==> src/rtl/adc_scan_avg.sv <==
// adc_scan_avg: round-robin channel scanner and per-channel
// averager driving an ADC128S052 serial capture stage.
module adc_scan_avg #(
  parameter int avg_log2 = 2
) (
  input  logic        clk,
  input  logic        rst,
  input  logic        scan_en,
  input  logic [7:0]  channel_mask,
  input  logic        adc_ready,
  input  logic [11:0] d_signal,
  output logic        adc_en,
  output logic        adc_ack,
  output logic [2:0]  address,
  output logic        result_valid,
  input  logic        result_ready,
  output logic [2:0]  result_ch,
  output logic [11:0] result_data,
  output logic        busy
);

  localparam int AW = 12 + avg_log2;
  localparam int CW = avg_log2 + 1;
  localparam logic [CW-1:0] LAST =
    CW'((1 << avg_log2) - 1);

  localparam logic [1:0] IDLE = 2'd0;
  localparam logic [1:0] WAIT = 2'd1;
  localparam logic [1:0] ACK  = 2'd2;

  logic [1:0]    state;
  logic [AW-1:0] acc;
  logic [CW-1:0] cnt;
  logic [CW-1:0] issue_cnt;
  logic [2:0]    tag;
  logic          tag_valid;
  logic          stop_pend;

  logic          start;
  logic          stall;
  logic          capture;
  logic          go_idle;
  logic          last_issue;
  logic          done;
  logic [2:0]    first_ch;
  logic [2:0]    next_ch;
  logic [AW-1:0] sum;

  assign start      = scan_en && (|channel_mask);
  assign stall      = result_valid && !result_ready;
  assign capture    = (state == WAIT) && scan_en &&
                      adc_ready && !stall;
  assign go_idle    = ((state == WAIT) && !scan_en) ||
                      ((state == ACK) && !adc_ready &&
                       (!scan_en || stop_pend));
  assign last_issue = (issue_cnt == LAST);
  assign done       = (cnt == LAST);
  assign sum        = acc + AW'(d_signal);

  // lowest enabled channel, used when a scan starts
  always_comb begin
    first_ch = 3'd0;
    for (int i = 7; i >= 0; i--)
      if (channel_mask[i]) first_ch = 3'(i);
  end

  // next enabled channel above the current one, wrapping
  always_comb begin
    next_ch = address;
    for (int i = 7; i >= 1; i--)
      if (channel_mask[3'(address + 3'(i))])
        next_ch = 3'(address + 3'(i));
  end

  // scan state, address schedule and sample channel tag
  always_ff @(posedge clk or posedge rst) begin
    if (rst) begin
      state     <= IDLE;
      address   <= 3'd0;
      issue_cnt <= '0;
      tag       <= 3'd0;
      tag_valid <= 1'b0;
      stop_pend <= 1'b0;
    end else begin
      case (state)
        IDLE: begin
          if (start) begin
            state     <= WAIT;
            address   <= first_ch;
            issue_cnt <= '0;
            tag_valid <= 1'b0;
            stop_pend <= 1'b0;
          end
        end
        WAIT: begin
          if (go_idle) begin
            state     <= IDLE;
            tag_valid <= 1'b0;
          end else if (capture) begin
            state     <= ACK;
            tag       <= address;
            tag_valid <= 1'b1;
            if (last_issue) begin
              issue_cnt <= '0;
              address   <= next_ch;
              stop_pend <= ~|channel_mask;
            end else begin
              issue_cnt <= issue_cnt + 1'b1;
            end
          end
        end
        ACK: begin
          if (go_idle) begin
            state     <= IDLE;
            tag_valid <= 1'b0;
          end else if (!adc_ready) begin
            state <= WAIT;
          end
        end
        default: state <= IDLE;
      endcase
    end
  end

  // running sum; a partial average is dropped on leaving the scan
  always_ff @(posedge clk or posedge rst) begin
    if (rst) begin
      acc <= '0;
      cnt <= '0;
    end else if ((state == IDLE) || go_idle) begin
      acc <= '0;
      cnt <= '0;
    end else if (capture && tag_valid) begin
      if (done) begin
        acc <= '0;
        cnt <= '0;
      end else begin
        acc <= sum;
        cnt <= cnt + 1'b1;
      end
    end
  end

  // averaged result register with valid/ready hold
  always_ff @(posedge clk or posedge rst) begin
    if (rst) begin
      result_valid <= 1'b0;
      result_ch    <= 3'd0;
      result_data  <= 12'd0;
    end else if (capture && tag_valid && done) begin
      result_valid <= 1'b1;
      result_ch    <= tag;
      result_data  <= 12'(sum >> avg_log2);
    end else if (result_ready) begin
      result_valid <= 1'b0;
    end
  end

  assign adc_en  = (state != IDLE);
  assign adc_ack = (state == ACK);
  assign busy    = (state != IDLE);

endmodule

==> config.mk <==
export PLATFORM = asap7
export DESIGN_NAME = adc_scan_avg
export DESIGN_NICKNAME = d
export VERILOG_FILES = /design/src/rtl/adc_scan_avg.sv
export SDC_FILE = /design/constraint.sdc
export NUM_CORES = 1
export LEC_CHECK = 0
export CAP_MARGIN = 30
export CORE_ASPECT_RATIO = 0.5
export CORE_MARGIN = 1
export CORE_UTILIZATION = 45
export CORNER = TC
export CTS_CLUSTER_DIAMETER = 30
export DETAILED_ROUTE_END_ITERATION = 16
export DONT_BUFFER_PORTS = 1
export SYNTH_ARGS = -nofsm -noshare
export SYNTH_HDL_FRONTEND = slang
export SYNTH_SLANG_ARGS = --single-unit
==> constraint.sdc <==
# times in ps, capacitances in fF
create_clock -name clk -period 520 [get_ports clk]
set_clock_uncertainty 15 [all_clocks]
set_input_delay 52 -clock clk [delete_from_list [all_inputs] [get_ports clk]]
set_output_delay 52 -clock clk [all_outputs]
set_load 1 [all_outputs]
* Word-level counts from Yosys, hierarchy flattened *
Cells that the tools add are included.

word-level totals
  register bits = 46
  latch bits = 0
  memory bits (writable) = 0
  memory bits (read-only) = 0
  input bits = 25
  memories kept = 0

cells by class
  add/sub/neg operators = 10
  multipliers = 0
  divide/modulo/power cells = 0
  magnitude comparators = 7
  equal/unequal tests = 12
  shift-type cells = 0
  mux-type cells = 62
  bitwise logic cells = 1
  reduce and logical (&&, ||, !) cells = 31

operators by type and width
  kind                                                                           count
  3-bit 2-to-1 mux                                                               26
  14-bit 2-to-1 mux                                                              3
  3-bit by 4-bit less-than comparator with 1-bit output (second input constant)  7
  1-bit binary-select mux with 3-bit select                                      7
  1-bit 2-to-1 mux                                                               16
  14-bit by 12-bit adder with 14-bit output                                      1
  3-bit adder (second input constant)                                            4
  3-bit one-hot mux with 2 select lines                                          2
  1-bit logical AND                                                              10
  2-bit 2-to-1 mux                                                               5
  3-bit by 1-bit adder with 3-bit output (second input constant)                 3
  2-bit inequality test (second input constant)                                  4
  8-bit by 1-bit inequality test with 1-bit output (second input constant)       1
  4-bit AND reduction                                                            2
  2-bit nonzero test                                                             4
  8-bit OR reduction                                                             1
  3-bit by 2-bit adder with 3-bit output (second input constant)                 2
  3-bit by 2-bit equality test with 1-bit output (second input constant)         2
  2-bit one-hot mux with 3 select lines                                          1
  3-bit AND reduction                                                            2
  6-bit AND reduction                                                            1
  1-bit logical NOT                                                              5
  5-bit AND reduction                                                            1
  1-bit logical OR                                                               3
  10 further kinds                                                               10

* Depth between registers and ports, before layout *
  word-level depth = 14
  depth in mapped cells = 14

* Least setup slack after synthesis *
OpenSTA, ideal clock, no wires.

  path kind = flip-flop to flip-flop
  start = register acc[0]
  end = register acc[6]
  arrival = 355.9 ps
  slack = 120.6 ps
  stages on the path, launching flop included = 15
  path through = DFFASRHQNx1 > INVx1 > AND2x2 > FAx1 > INVx1 > MAJx2 > OAI21x1 > OAI21x1 > FAx1 > FAx1 > XOR2x2 > AND3x1 > INVx1 > OA21x2 > OAI22x1

between the ends
  longest elaborated chain between the ends = 4

RTL lines
  what                                       RTL line  text
  from (decl)                                32        logic [AW-1:0] acc;
  from (signal assigned)                     138       acc <= sum;
  14-bit by 12-bit adder with 14-bit output  58        assign sum = acc + AW'(d_signal);
  14-bit 2-to-1 mux                          134       if (done) begin
  14-bit 2-to-1 mux                          133       end else if (capture && tag_valid) begin
  14-bit 2-to-1 mux                          130       end else if ((state == IDLE) || go_idle) begin

No other way between the ends. The select of a mux whose other input is x is not followed.
A chain may end at the register's enable or synchronous reset.

* Final worst setup path *
Same ends and word-level chain as after synthesis.

==> out/results.txt <==
IO Pins = 47
Pint = 322 µW
synth warn = 1
power density cells = 9840 nW/µm²
H-tree depth = 2
GRT overflow = 0
Fmax = 2.44 GHz
core box area = 119 µm²
area leader, netlist = DFFASRHQNx1
Post-Layout Cell Count = 532
largest net degree at the start of global routing = 47
DR WL M4 = 85 µm
Synth top area share = 0.311
routed wl M3 = 514 µm
drt drc = 0
Max stage delay on crit path = 62 ps
Sw Pwr = 265 µW
Pins Over Slew Limit = 0
Initial Util = 0.472
Fin Setup TNS = 0 ps
crit path max fanout = 3
Clock Power Share = 0.109
final-report hold violation count = 0
ANT nets after route = 0
status = finished clean
number of diodes = 0
1st-iter DRT viols = 102
final WL = 1.09 mm
die area = 176 µm²
number of global-route vias before repair = 3580
Wirelength per Cell = 2.05 µm
worst min path class = in2async
r2r worst-path depth = 14
Cell Rows = 28
Die Ht = 9.90 µm
Clk Latency, worst-skew pair = 58 ps
most frequent cell after synthesis = INVx1
DR top layer = M5
clock root buffer master = BUFx4
clock buffer depth = 2
critical-path cell list = INVx1 -> AND2x2 -> FAx1 -> INVx1 -> MAJx2 -> OAI21x1 -> OAI21x1 -> FAx1 -> FAx1 -> XOR2x2 -> AND3x1 -> INVx1 -> OA21x2 -> OAI22x1
first-pass GRT wire length = 1.75 mm
Detailed Place HPWL = 825 µm
critical path's slowest cell = DFFASRHQNx1
number of port buffers = 0
Num CTS Buffers = 5
Post-Layout Inst Area = 59.6 µm²
worst vdd ir = 3070 µV
library cells used by synthesis = 46
Gate power share = 0.696
TritonCTS clock tree = done
Slew headroom = 0.358
required time worst endpoint = 544 ps
fin util = 0.502
Synth async-reset ratio = 1.00
final worst path period need = 410 ps
first-pass iteration count of the detailed router = 3
Worst-path clk slew = 27 ps
sequential fraction of design power = 0.195
crit end category = flip-flop
synthesized cell area = 56.1 µm²
period utilisation layout = 0.789
drt via density = 7.55
FF-to-FF Start = acc[0]
Die W = 17.8 µm
Post-synth top cells = INVx1, DFFASRHQNx1, NAND2x1
WL M2 = 459 µm
DR vias = 4015
share of cells above drive strength 1 = 0.315
top_reg_cell synth = DFFASRHQNx1
top cells by area, synth = DFFASRHQNx1, NAND2x1, XNOR2x2
placed instance area = 58.1 µm²
GRT Overall Usage = 0.0757
P_leak = 0.0412 µW
setup violators final = 0
area added between synthesis and finish = 6.24%
max-cap viol count = 0
register area share after synthesis = 0.311
Sw Ratio = 0.451
flop-to-flop setup slack = 110 ps
unrepaired setup endpoints after global routing = no
post-cts sizing count = 0
CP arrival = 434 ps
Mapped Cells = 431
synthesized flop and latch total = 46
Mean Syn Cell Area = 0.130 µm²
worst setup path class = reg2reg
clk sinks = 46
crit path launch type = flip-flop
Critical R2R Capture = acc[6]
dpl cells = 516
worst-margin pin slew = 205 ps
nets = 504
routability cong. = 0.574
## power by group through the flow
stage               clock [µW]  combinational (µW)  sequential, µW
floorplan                    0                 403             105
global placement             0                 407             117
detailed placement           0                 406             117
CTS                       65.8                 409             115
global route              68.5                 428             116
finish                    63.8                 408             114
## layout by cell type, fill, tap and decap left out, types with 7 or more instances in the layout
cell and n:
NOR2x1 12, AO21x1 29, BUFx2 9, OAI21x1 15, OR3x1 17, OR2x2 13
AOI21x1 7, DFFASRHQNx1 46, OA211x2 22, INVx1 55, NAND2x1 38, XNOR2x2 18
AND3x1 17, AND2x2 18, OAI22x1 10, OA21x2 27, TIEHIx1 46, AO32x1 7
## how the worst max path moves through the flow
stage | from | end | slack [ps] | cells after the start
3_3_place_gp | acc[0] | acc[6] | 114 | 14
3_5_place_dp | acc[0] | acc[6] | 111 | 14
6_report | acc[0] | acc[6] | 110 | 14
2_1_floorplan | acc[0] | acc[6] | 121 | 14
5_1_grt | state[1] | address[1] | 95 | 9
4_1_cts | state[1] | address[1] | 109 | 9
## sequential cells by signal, summed over array words and instances, names as in the netlist
signal        count
tag_valid         1
result_data      12
acc              14
stop_pend         1
address           3
cnt               3
issue_cnt         3
state             2
tag               3
result_valid      1
result_ch         3
## what timing repair did
item / in CTS / in global routing
hold buffers: 8 / 0
setup buffers: 0 / 0
hold endpoints to repair: 6 / 0
## area by class of cell
cell class,count,area [µm²]
tie cells,46,2.01
inverters,59,2.67
well taps,56,1.63
multi-input cells,304,34.0
clock buffers,7,0.787
clock inverters,1,0.102
fillers,643,59.2
flip-flops and latches,46,17.4
repair buffers,13,1.02
## critical path, delay by kind of cell, from the launching register on
| family | cells | cell delay, ps |
|---|---|---|
| adder cells (fa/ha/maj) | 4 | 111 |
| AO/OA/AOI/OAI | 4 | 66 |
| flip-flops | 1 | 62 |
| AND/OR/NAND/NOR | 2 | 49 |
| XOR/XNOR | 1 | 45 |
| buffers and inverters | 3 | 43 |
## per-layer routing
metal	vias to the layer above	track usage
M7	-	0
M2	2265	0.185
M3	193	0.146
M4	30	0.0230
M5	0	0.0151
M6	0	0
M1	1527	-
## metrics by stage
stage	hold slack, ps	setup slack, ps	power (µW)
finish	3.02	110	586
CTS	2.68	109	589
detailed placement	34.2	111	522
global placement	34.1	114	523
global route	3.24	95.0	613
floorplan	33.8	121	508
## cell families (layout without fill, tap and decap cells)
group | count (synthesis) | count (layout) | synth area share
buffers and inverters | 80 | 80 | 0.0834
AND/OR/NAND/NOR | 131 | 131 | 0.214
XOR/XNOR | 23 | 23 | 0.0657
other | 1 | 46 | 0.000779
flip-flops | 46 | 46 | 0.311
AO/OA/AOI/OAI | 141 | 141 | 0.300
adder cells (fa/ha/maj) | 9 | 9 | 0.0262
(Power assumes the default switching activity.)
